### src/rtl/mem_arb_pkg.sv
// mem_arb_pkg: shared widths and FSM state encoding for the two-master memory arbiter
package mem_arb_pkg;
  localparam int ADDR_W = 17;
  localparam int DATA_W = 32;
  localparam int LEN_W = 4;
  typedef enum logic [1:0] {S_IDLE, S_BURST, S_DRAIN} state_t;
endpackage

### src/rtl/mem_arb_if.sv
// mem_arb_if: one master's burst request, write data and read return channel
interface mem_arb_if;
  import mem_arb_pkg::*;
  logic req, we, e, s, gnt, beat, rvalid;
  logic [ADDR_W-1:0] addr;
  logic [LEN_W-1:0] len;
  logic [1:0] pos;
  logic [DATA_W-1:0] wdv, wds, rdata;
  modport master (output req, addr, len, we, e, s, pos, wdv, wds, input gnt, beat, rvalid, rdata);
  modport slave (input req, addr, len, we, e, s, pos, wdv, wds, output gnt, beat, rvalid, rdata);
endinterface

### src/rtl/mem_arb_rdpipe.sv
// mem_arb_rdpipe: RD_LAT-deep shift of read-issue valid and owning master
module mem_arb_rdpipe #(parameter int RD_LAT = 1) (
  input  logic clk,
  input  logic rst,
  input  logic i_valid,
  input  logic i_owner,
  output logic o_valid,
  output logic o_owner
);
  logic [RD_LAT-1:0] r_v, r_o;
  always_ff @(posedge clk) begin
    if (rst) begin
      r_v <= '0;
      r_o <= '0;
    end else begin
      r_v <= RD_LAT'({r_v, i_valid});
      r_o <= RD_LAT'({r_o, i_owner});
    end
  end
  assign o_valid = r_v[RD_LAT-1];
  assign o_owner = r_o[RD_LAT-1];
endmodule

### src/rtl/mem_arbiter.sv
// mem_arbiter: round-robin two-master burst arbiter driving a single memory port
module mem_arbiter import mem_arb_pkg::*; #(parameter int RD_LAT = 1) (
  input  logic              clk,
  input  logic              rst,
  mem_arb_if.slave          m0,
  mem_arb_if.slave          m1,
  output logic [ADDR_W-1:0] o_m_a,
  output logic [DATA_W-1:0] o_m_wdv,
  output logic [DATA_W-1:0] o_m_wds,
  output logic [1:0]        o_m_pos,
  output logic              o_m_we,
  output logic              o_m_e,
  output logic              o_m_s,
  input  logic [DATA_W-1:0] i_m_rd,
  output logic              o_busy
);
  state_t r_state, w_next;
  logic r_owner, r_last, r_we, r_e, r_s;
  logic [ADDR_W-1:0] r_addr;
  logic [LEN_W-1:0] r_len, r_cnt;
  logic [1:0] r_pos;
  logic w_any, w_win, w_grant, w_burst, w_last_beat, w_rv, w_rv_owner;
  assign w_any = m0.req | m1.req;
  assign w_win = (m0.req & m1.req) ? ~r_last : m1.req;
  assign w_burst = r_state == S_BURST;
  assign w_grant = (r_state == S_IDLE) & w_any & ~rst;
  assign w_last_beat = r_cnt == r_len;
  always_ff @(posedge clk) begin
    if (rst) r_state <= S_IDLE;
    else r_state <= w_next;
  end
  always_comb begin
    w_next = r_state == S_IDLE  ? (w_any ? S_BURST : S_IDLE) :
             r_state == S_BURST ? (w_last_beat ? (r_we ? S_IDLE : S_DRAIN) : S_BURST) :
             (r_cnt == LEN_W'(RD_LAT - 1) ? S_IDLE : S_DRAIN);
  end
  // r_cnt is the beat index in BURST and the elapsed-latency count in DRAIN
  always_ff @(posedge clk) begin
    if (rst) begin
      r_owner <= 1'b0;
      r_last <= 1'b1;
      r_addr <= '0;
      r_len <= '0;
      r_cnt <= '0;
      r_we <= 1'b0;
      r_e <= 1'b0;
      r_s <= 1'b0;
      r_pos <= '0;
    end else if (w_grant) begin
      r_owner <= w_win;
      r_last <= w_win;
      r_addr <= w_win ? m1.addr : m0.addr;
      r_len <= w_win ? m1.len : m0.len;
      r_we <= w_win ? m1.we : m0.we;
      r_e <= w_win ? m1.e : m0.e;
      r_s <= w_win ? m1.s : m0.s;
      r_pos <= w_win ? m1.pos : m0.pos;
      r_cnt <= '0;
    end else if (w_burst) begin
      r_cnt <= w_last_beat ? '0 : r_cnt + 1'b1;
    end else if (r_state == S_DRAIN) begin
      r_cnt <= r_cnt + 1'b1;
    end
  end
  mem_arb_rdpipe #(.RD_LAT(RD_LAT)) u_rdpipe (
    .clk(clk),
    .rst(rst),
    .i_valid(w_burst & ~r_we),
    .i_owner(r_owner),
    .o_valid(w_rv),
    .o_owner(w_rv_owner)
  );
  always_comb begin
    m0.gnt = w_grant & ~w_win;
    m1.gnt = w_grant & w_win;
    m0.beat = w_burst & ~r_owner;
    m1.beat = w_burst & r_owner;
    m0.rvalid = w_rv & ~w_rv_owner;
    m1.rvalid = w_rv & w_rv_owner;
    m0.rdata = (w_rv & ~w_rv_owner) ? i_m_rd : '0;
    m1.rdata = (w_rv & w_rv_owner) ? i_m_rd : '0;
    o_m_a = w_burst ? r_addr + ADDR_W'(r_cnt) : '0;
    o_m_wdv = w_burst ? (r_owner ? m1.wdv : m0.wdv) : '0;
    o_m_wds = w_burst ? (r_owner ? m1.wds : m0.wds) : '0;
    o_m_pos = w_burst ? r_pos : '0;
    o_m_we = w_burst & r_we;
    o_m_e = w_burst & r_e;
    o_m_s = w_burst & r_s;
    o_busy = r_state != S_IDLE;
  end
endmodule

### src/flat_wrapper.sv
// flat-port wrapper written by rule: the top's interface ports become plain ports
module mem_arbiter_flat import mem_arb_pkg::*;
#(parameter int RD_LAT = 1)
  (clk, rst, o_m_a, o_m_wdv, o_m_wds, o_m_pos, o_m_we, o_m_e, o_m_s, i_m_rd, o_busy, m0_req, m0_addr, m0_len, m0_we, m0_e, m0_s, m0_pos, m0_wdv, m0_wds, m0_gnt, m0_beat, m0_rvalid, m0_rdata, m1_req, m1_addr, m1_len, m1_we, m1_e, m1_s, m1_pos, m1_wdv, m1_wds, m1_gnt, m1_beat, m1_rvalid, m1_rdata);
  mem_arb_if m0_i ();
  mem_arb_if m1_i ();
  input  logic clk;
  input  logic rst;
  output logic [ADDR_W-1:0] o_m_a;
  output logic [DATA_W-1:0] o_m_wdv;
  output logic [DATA_W-1:0] o_m_wds;
  output logic [1:0] o_m_pos;
  output logic o_m_we;
  output logic o_m_e;
  output logic o_m_s;
  input  logic [DATA_W-1:0] i_m_rd;
  output logic o_busy;
  input wire logic [$bits(m0_i.req)-1:0] m0_req;
  input wire logic [$bits(m0_i.addr)-1:0] m0_addr;
  input wire logic [$bits(m0_i.len)-1:0] m0_len;
  input wire logic [$bits(m0_i.we)-1:0] m0_we;
  input wire logic [$bits(m0_i.e)-1:0] m0_e;
  input wire logic [$bits(m0_i.s)-1:0] m0_s;
  input wire logic [$bits(m0_i.pos)-1:0] m0_pos;
  input wire logic [$bits(m0_i.wdv)-1:0] m0_wdv;
  input wire logic [$bits(m0_i.wds)-1:0] m0_wds;
  output wire logic [$bits(m0_i.gnt)-1:0] m0_gnt;
  output wire logic [$bits(m0_i.beat)-1:0] m0_beat;
  output wire logic [$bits(m0_i.rvalid)-1:0] m0_rvalid;
  output wire logic [$bits(m0_i.rdata)-1:0] m0_rdata;
  input wire logic [$bits(m1_i.req)-1:0] m1_req;
  input wire logic [$bits(m1_i.addr)-1:0] m1_addr;
  input wire logic [$bits(m1_i.len)-1:0] m1_len;
  input wire logic [$bits(m1_i.we)-1:0] m1_we;
  input wire logic [$bits(m1_i.e)-1:0] m1_e;
  input wire logic [$bits(m1_i.s)-1:0] m1_s;
  input wire logic [$bits(m1_i.pos)-1:0] m1_pos;
  input wire logic [$bits(m1_i.wdv)-1:0] m1_wdv;
  input wire logic [$bits(m1_i.wds)-1:0] m1_wds;
  output wire logic [$bits(m1_i.gnt)-1:0] m1_gnt;
  output wire logic [$bits(m1_i.beat)-1:0] m1_beat;
  output wire logic [$bits(m1_i.rvalid)-1:0] m1_rvalid;
  output wire logic [$bits(m1_i.rdata)-1:0] m1_rdata;
  assign m0_i.req = m0_req;
  assign m0_i.addr = m0_addr;
  assign m0_i.len = m0_len;
  assign m0_i.we = m0_we;
  assign m0_i.e = m0_e;
  assign m0_i.s = m0_s;
  assign m0_i.pos = m0_pos;
  assign m0_i.wdv = m0_wdv;
  assign m0_i.wds = m0_wds;
  assign m0_gnt = m0_i.gnt;
  assign m0_beat = m0_i.beat;
  assign m0_rvalid = m0_i.rvalid;
  assign m0_rdata = m0_i.rdata;
  assign m1_i.req = m1_req;
  assign m1_i.addr = m1_addr;
  assign m1_i.len = m1_len;
  assign m1_i.we = m1_we;
  assign m1_i.e = m1_e;
  assign m1_i.s = m1_s;
  assign m1_i.pos = m1_pos;
  assign m1_i.wdv = m1_wdv;
  assign m1_i.wds = m1_wds;
  assign m1_gnt = m1_i.gnt;
  assign m1_beat = m1_i.beat;
  assign m1_rvalid = m1_i.rvalid;
  assign m1_rdata = m1_i.rdata;
  mem_arbiter #(.RD_LAT(RD_LAT)) u_core (.clk(clk), .rst(rst), .m0(m0_i), .m1(m1_i), .o_m_a(o_m_a), .o_m_wdv(o_m_wdv), .o_m_wds(o_m_wds), .o_m_pos(o_m_pos), .o_m_we(o_m_we), .o_m_e(o_m_e), .o_m_s(o_m_s), .i_m_rd(i_m_rd), .o_busy(o_busy));
endmodule
### config.mk
export PLATFORM = asap7
export DESIGN_NAME = mem_arbiter_flat
export DESIGN_NICKNAME = d
export VERILOG_FILES = /design/src/rtl/mem_arb_pkg.sv /design/src/rtl/mem_arb_if.sv /design/src/rtl/mem_arb_rdpipe.sv /design/src/rtl/mem_arbiter.sv /design/src/flat_wrapper.sv
export SDC_FILE = /design/constraint.sdc
export NUM_CORES = 1
export LEC_CHECK = 0
export BUFFER_PORTS_ARGS = -buffer_cell BUFx2_ASAP7_75t_R
export CORE_MARGIN = 3
export CORE_UTILIZATION = 28
export CORNER = BC
export CTS_BUF_LIST = BUFx4_ASAP7_75t_R
export DETAILED_ROUTE_END_ITERATION = 10
export SLEW_MARGIN = 20
export SYNTH_ARGS = -nofsm -noshare
export SYNTH_HDL_FRONTEND = slang
export SYNTH_SLANG_ARGS = --single-unit
export TNS_END_PERCENT = 50
### constraint.sdc
# times in ps, capacitances in fF
create_clock -name clk -period 272 [get_ports clk]
set_input_delay 27.2 -clock clk [delete_from_list [all_inputs] [get_ports clk]]
set_output_delay 27.2 -clock clk [all_outputs]
set_load 1 [all_outputs]
## Word-level counts from Yosys, hierarchy flattened

Cells that the tools add are included.
W data, S select, Z words.

- Register bits: 36
- Latch bits: 0
- Memory bits (writable): 0
- ROM bits: 0
- Input port bits: 216
- Output and inout bits: 157
- Logic and storage cells: 66
- Memories kept: 0

- $add $sub $neg: 2
- Multipliers: 0
- Div/mod/pow operators: 0
- Magnitude comparators: 0
- Eq/ne operators: 3
- Shift operators: 0
- Multiplexer cells: 24
- Bitwise gates (word level): 20
- Reductions and logical operators: 5

Operators with widths:

| cell | number |
|---|---|
| $mux W32 | 6 |
| $mux W17 | 2 |
| $add A17 B4 Y17 | 1 |
| $mux W4 | 4 |
| $mux W2 | 7 |
| $and A1 B1 Y1 | 13 |
| $not A1 Y1 | 6 |
| $mux W1 | 5 |
| $add A4 B1 Y4 const B | 1 |
| $eq A4 B4 Y1 | 1 |
| $logic_not A4 Y1 | 1 |
| $reduce_bool A2 Y1 | 2 |
| $eq A2 B1 Y1 const B | 1 |
| $eq A2 B2 Y1 const B | 1 |
| $logic_not A2 Y1 | 1 |
| $reduce_or A2 Y1 | 1 |
| $or A1 B1 Y1 | 1 |

## Logic depth before layout (Yosys ltp)

Gate-level depths: netlist of the first run.

- Word-level depth: 4
- Mapped depth: 8
- Depth with buffers taken out: 6

## Hierarchy

From an unflattened synthesis of the first run, not the netlist that was laid out.

- Cell total of the unflattened synthesis: 589
- Area total of the unflattened synthesis: 62.388 um^2

By module, submodules not included:

| module | instances | cells each | area an instance (um^2) | sequential area each (um^2) |
|---|---|---|---|---|
| mem_arbiter | 1 | 582 | 61.367 | 9.914 |
| mem_arb_rdpipe | 1 | 7 | 1.021 | 0.583 |

## Worst setup path before layout of the first run

Ideal clock, no wire load.

- Path kind: register -> output
- Start point: reg u_core.r_cnt[0]
- End point: out o_m_a[5]
- Arrival: 213.0 ps
- Data required time: 244.8 ps
- Path slack: 31.8 ps
- Cell stages (with the launch flop): 9
- Buffers on the path: 2
- Cell sequence: DFFHQNx1 -> BUFx2 -> NOR2x1 -> FAx1 -> OA22x2 -> AO221x1 -> BUFx3 -> XOR2x2 -> AND2x2

- Cells in the longest elaborated chain, start to end: 2

Ends and longest elaborated chain:

| element | line | RTL |
|---|---|---|
| from (decl) | mem_arbiter.sv:20 | `logic [LEN_W-1:0] r_len, r_cnt;` |
| from (signal assigned) | mem_arbiter.sv:60 | `r_cnt <= w_last_beat ? '0 : r_cnt + 1'b1;` |
| from (signal assigned) | mem_arbiter.sv:62 | `r_cnt <= r_cnt + 1'b1;` |
| $add A17 B4 Y17 | mem_arbiter.sv:82 | `o_m_a = w_burst ? r_addr + ADDR_W'(r_cnt) : '0;` |
| $mux W17 | mem_arbiter.sv:82 |  |
| to (decl) | flat_wrapper.sv:9 | `output logic [ADDR_W-1:0] o_m_a;` |

No other way between the ends.

## Worst setup path after layout of the first run

- Start point: reg u_core.r_cnt[1]
- End point: out o_m_a[16]

Same word-level chain as after synthesis.

==> impl_metrics.tcl, run 1 <==
set metrics [dict create \
    numClockSinks 36 \
    die_w_um 20.5 \
    first_pass_iters 4 \
    netlist.area_leader.share_pct 24.7 \
    grt_pass1_wl_um 4160 \
    synthesis.nets 767 \
    slowest_delay_ps 39 \
    worst_pin_slew_ps 151 \
    path_clk_slew_ps 17 \
    slowest_stage "DFFHQNx1" \
    rows 52 \
    grt_max_degree 66 \
    drcViolationCount 0 \
    ant_nets 0 \
    wirelength_um 3160 \
    worstPathRequired_ps 245 \
    path_cells "INVx1 > FAx1 > OA22x2 > AO221x2 > BUFx2 > OR3x1 > AND3x1 > BUFx2" \
    vdd_drop_max_mv 2.59 \
    crit_type "register to output port" \
    io-pin-count 373 \
    rsz0062_at_grt "true" \
    grt_pass1_vias 5752 \
    hpwlAfterDp_um 2720 \
    fmax_mhz 3710 \
    synth_area_per_cell_um2 0.106 \
    drive_above_1_share_pct 69.2 \
    coreArea_um2 202 \
    drv_slew 0 \
    synthDistinctLibCells 30 \
    setup_slack_ps 2.59 \
    antenna-diode-count 0 \
    drtIter0Drc 183 \
    cts_tree "done" \
    clock_path_buffers 2 \
    leakage_uw 0.0607 \
    cp-start-kind "register" \
    h-tree-depth 2 \
    cp_max_fo 5 \
    postPlaceCellArea_um2 85.8 \
    yosysTopAreaCell "AND2x2" \
    wl_per_cell_um 3.13 \
    max-cap-violations 0 \
    yosys_warnings 1 \
    powerDensity_nw_per_um2 11100 \
    synthArstFlopShare_pct 0 \
    syn-cell-area_um2 58.6 \
    die_h_um 20.5 \
    gp_congestion 0.552 \
    syn_to_final_growth_pct 50.5 \
    hp-class "primary input to register" \
    post-route-util_pct 43.5 \
    via_per_inst 6.46 \
    ys.flop_type "DFFHQNx1" \
    power_uw 976 \
    root_buffer "BUFx4" \
    nNetsFinal 1123 \
    overflow 0 \
    setup_tns_ps 0 \
    layout_common_cells "BUFx2, AND2x2, AO21x1, AND3x1, DFFHQNx1" \
    finalCritPeriodShare_pct 99.0 \
    layout_min_cycle_time_ps 269 \
    status "finished, final reports clean" \
    vias 6531 \
    critPathArrivalTime_ps 242 \
    setup_viol 0 \
    cp_common_cell "BUFx2" \
    syn_inst 550 \
    max_slew_margin_pct 52.9 \
    layout_commonest_cell "BUFx2" \
    clkLatencyLatePin_ps 42 \
    grt_usage_pct 8.40 \
    ys_ff_latch 36 \
    endpoint_kind "output port" \
    seq_area_frac_synth_pct 17.9 \
    start_util_pct 28.9 \
    synthTopCellsByArea "AND2x2, DFFHQNx1, AO21x1, AND3x1, BUFx2" \
    numCtsBuffers 5 \
    final_area_um2 88.1 \
    fin_worst_skew_ps 2.50 \
    pre_cts_ws_ps 25.0 \
    die_area_um2 419 \
    hold_viol 0 \
    portBuffers 372 \
]
[report_power, final]
group	internal (uW)	switching [uW]	leakage, uW	total [uW]
logic	322	243	0.0544	565
registers	246	38.0	0.00579	284
clock network	55.8	70.6	0.000538	126
total	624	352	0.0607	976
[per-stage QoR]
stage                     hold WS (ps)  std cells
after floorplan                   34.9        550
after CTS                       0.0294        999
after global routing            -0.106       1011
after global placement            43.5        984
final                             1.78       1011
after detailed placement          43.9        984
[sequential cells by signal, indices dropped and copies added, names as in the netlist]
register	count
u_core.r_addr	17
u_core.r_pos	2
u_core.u_rdpipe.o_valid	1
u_core.r_last	1
u_core.r_cnt	4
u_core.r_we	1
u_core.r_e	1
u_core.r_state	2
u_core.u_rdpipe.o_owner	1
u_core.r_owner	1
u_core.r_len	4
u_core.r_s	1
[cells in the mapped netlist (all sizes together) (2+ instances only)]
cell and count:
INV 10, AND4 19, OR2 2, XNOR2 8, MAJ 2, OA21 2, OR4 4, DFFHQN 36
AND2 165, OAI21 12, NOR2 29, OA211 27, XOR2 4, OA22 2, AO221 17, AO21 80
BUF 55, NAND2 16, OR3 9, AND3 44, AOI21 3
[kinds of logic after synthesis]
| group | Yosys count | synth area share (%) |
|---|---|---|
| xor+xnor | 12 | 3.29 |
| compound gates | 146 | 26.2 |
| flops | 36 | 17.9 |
| simple gates | 288 | 43.8 |
| buf+inv | 65 | 8.02 |
| fa+ha+maj | 3 | 0.797 |
[metal layers]
layer	track usage [%]	routed length [um]
M2	14.8	977
M3	13.8	1150
M4	9.79	786
M5	3.63	248
M6	0	0
M7	0	0
[path summary, 6_finish.rpt]
kind,startpoint,end,slack [ps],cells past startpoint
setup / recovery,u_core.r_cnt[1],o_m_a[16],3,8
hold reg to reg,u_core.r_owner,u_core.u_rdpipe.o_owner,43,1
setup reg to reg,u_core.r_state[1],u_core.r_cnt[0],67,5
hold / removal,m0_addr[16],u_core.r_addr[16],2,2
[area by class of cell]
cell class              count  area, um^2
fillers                  1073         114
multi-input cells         449        43.4
inverters                  10       0.452
clock inverters             2       0.131
flip-flops and latches     36        10.5
repair buffers            404        30.0
clock buffers               6       0.612
well taps                 104        3.03
[worst max-delay path: cells and delay by family (launching register included)]
kind                       cells  cell delay, ps
AOI/OAI and AO/OA              2              52
buffers and inverters          3              52
adders and majority gates      1              21
and+or+nand+nor                2              34
DFF                            1              39
[repair_timing]
item | CTS | global route
gates cloned | 2 | 0
endpoints found under the setup margin | 12 | 13
hold buffers | 2 | 11
pin swaps | 1 | 2
setup buffers | 3 | 1
hold endpoints to repair | 2 | 11
resized for setup | 2 | 4
No activity file was read; power rests on OpenSTA's default activity.
==> run 2, diff against run 1 <==
SYNTH_HIERARCHICAL = 1   (was unset)
SYNTH_MINIMUM_KEEP_SIZE = 0   (was unset)
==> impl_metrics.tcl, run 2 <==
set metrics [dict create \
    cp-start-kind "register" \
    drcViolationCount 0 \
    layout_common_cells "BUFx2, AND2x2, AO21x1, AND3x1, OA211x2" \
    holdPathStages 3 \
    ant_nets 0 \
    pre_cts_ws_ps 36.1 \
    synthSimpleGateAreaFrac_pct 39.8 \
    leakage_uw 0.0628 \
    nNetsFinal 1141 \
    largest_reg_flops 17 \
    grt_pass1_vias 5948 \
    r2r_cells 5 \
    io-pin-count 373 \
    cts_tree "done" \
    setup_slack_ps 6.52 \
    synthDistinctLibCells 38 \
    fin_worst_skew_ps 2.19 \
    die_w_um 20.9 \
    worstPathRequired_ps 245 \
    wl_per_cell_um 2.97 \
    netlist_top_cells_count "AND2x2, AO21x1, AND3x1" \
    die_h_um 20.9 \
    syn-cell-area_um2 62.4 \
    regMostFlops "u_core/r_addr" \
    hpwlAfterDp_um 2610 \
    max_slew_margin_pct 61.3 \
    grt_max_degree 67 \
    post-route-util_pct 41.7 \
    die_area_um2 438 \
    clkLatencyLatePin_ps 41 \
    grt_usage_pct 7.70 \
    numClockSinks 36 \
    reg.largest.list "u_core/r_addr: 17 flops, u_core/r_cnt: 4 flops, u_core/r_len: 4 flops" \
    slowest_delay_ps 53 \
    root_buffer "BUFx4" \
    path_buf_inv 3 \
    first_pass_iters 4 \
    r2r_slack_ps 76 \
    fmax_mhz 3770 \
    slowest_stage "DFFHQNx1" \
    startpoint "u_core/r_state[0]" \
    synthesis.nets 806 \
    whs_ps 8.39 \
    status "finished, final reports clean" \
    synth_area_per_cell_um2 0.106 \
    grt_pass1_wl_um 4100 \
    gp_congestion 0.545 \
    worst-path-stages 5 \
    yosysMostFrequentCell "AND2x2" \
    layout_commonest_cell "BUFx2" \
    drv_slew 0 \
    worst_pin_slew_ps 124 \
    start_util_pct 28.8 \
    vdd_drop_max_mv 3.64 \
    portBuffers 372 \
    path_delay_family "buffers and inverters" \
    power_uw 982 \
    numCtsBuffers 5 \
    path_clk_slew_ps 17 \
    netlist.area_leader.share_pct 19.2 \
    powerDensity_nw_per_um2 10900 \
    setup_tns_ps 0 \
    syn_to_final_growth_pct 44.6 \
    cp_max_fo 54 \
    yosys_warnings 34 \
    clock_path_buffers 2 \
    drtIter0Drc 214 \
    wirelength_um 3060 \
    setup_viol 0 \
    crit_type "register to output port" \
    synth_fa_ha_area_share_pct 0.771 \
    ys_ff_latch 36 \
    coreArea_um2 217 \
    rsz0062_at_grt "true" \
    synthTopCellsByArea "AND2x2, DFFHQNx1, AO21x1, OA211x2, AND3x1" \
    hold_viol 0 \
    endpoint "o_m_wds[22]" \
    path_cells "INVx2 > AND2x6 > BUFx6f > AND2x2 > BUFx2" \
    overflow 0 \
    synth_comb_area_leader "simple AND/OR/NAND/NOR gates" \
    ys.flop_type "DFFHQNx1" \
    hp-class "primary input to register" \
    rr_startpoint "u_core/r_state[1]" \
    via_per_inst 6.57 \
    synthArstFlopShare_pct 0 \
    rows 54 \
    endpoint_kind "output port" \
    finalCritPeriodShare_pct 97.6 \
    drive_above_1_share_pct 69.7 \
    synth_xor_area_share_pct 3.60 \
    syn_inst 589 \
    rr_endpoint "u_core/r_cnt[3]" \
    synth_compound_area_share_pct 29.4 \
    yosysTopAreaCell "AND2x2" \
    critPathArrivalTime_ps 238 \
    layout_min_cycle_time_ps 265 \
    antenna-diode-count 0 \
    vias 6785 \
    max-cap-violations 0 \
    seq_area_frac_synth_pct 16.8 \
    h-tree-depth 2 \
]
run 2: cell types whose count changed after synthesis, moves of 4 or more:
cell,delta
INVx1,+4
NOR2x1,-19
OR2x2,+8
AND3x1,+30
BUFx3,+5
NAND2x1,+6
AO221x1,-17
XNOR2x2,-4
AND2x2,-28
OA211x2,+33
XOR2x2,+6
AO21x1,+15
AND4x1,-19
run 2: report_power, final:
| group | total (uW) | internal [uW] | switching [uW] |
|---|---|---|---|
| registers | 279 | 242 | 36.7 |
| logic | 573 | 329 | 244 |
| clock network | 130 | 62.5 | 67.4 |
run 2: worst min-delay path, cell delays in order:
cell	delay [ps]
BUFx2	10
BUFx2	17
AOI21x1	7
run 2: cell type report:
class	instances	area (um^2)
inverters	16	0.773
clock inverters	1	0.0583
fillers	1159	126
repair buffers	391	29.0
well taps	108	3.15
flip-flops and latches	36	10.5
multi-input cells	474	46.1
clock buffers	7	0.714
run 2: cells by family (layout without fill, tap and decap cells):
kind of cell	count (synthesis)	count (layout)
simple gates	277	277
fa+ha+maj	3	4
buf+inv	80	415
flops	36	36
xor+xnor	14	14
compound gates	179	179
run 2: worst min path at each step:
stage	startpoint	endpoint	slack, ps
3_3_place_gp	rst	u_core/r_state[1]	42
6_report	rst	u_core/r_state[1]	8
5_1_grt	rst	u_core/r_state[1]	8
3_5_place_dp	rst	u_core/r_state[1]	42
4_1_cts	rst	u_core/r_state[1]	8
2_1_floorplan	rst	u_core/r_state[1]	22
run 2: metal layers:
metal  wire length, um  vias to the layer above  track usage, %
M4                 667                      163            7.92
M5                 303                        2            4.12
M6                   0                        0               0
M2                1020                     3359            14.6
M3                1080                      547            12.0
M1                   -                     2714               -
M7                   0                        -               0
run 2: repair_timing:
action | in CTS | in global routing
endpoints found under the setup margin | 8 | 32
hold buffers | 1 | 0
resized for setup | 0 | 5
setup buffers | 2 | 1
pin swaps | 0 | 3
cloned | 1 | 0
endpoints found under the hold margin | 1 | 0
run 2: per-stage QoR:
stage / cells / instance area [um^2]
after global placement: 1020 / 88.9
after global routing: 1033 / 90.2
after CTS: 1032 / 90.1
final: 1033 / 90.2
after floorplan: 589 / 62.4
after detailed placement: 1020 / 88.9
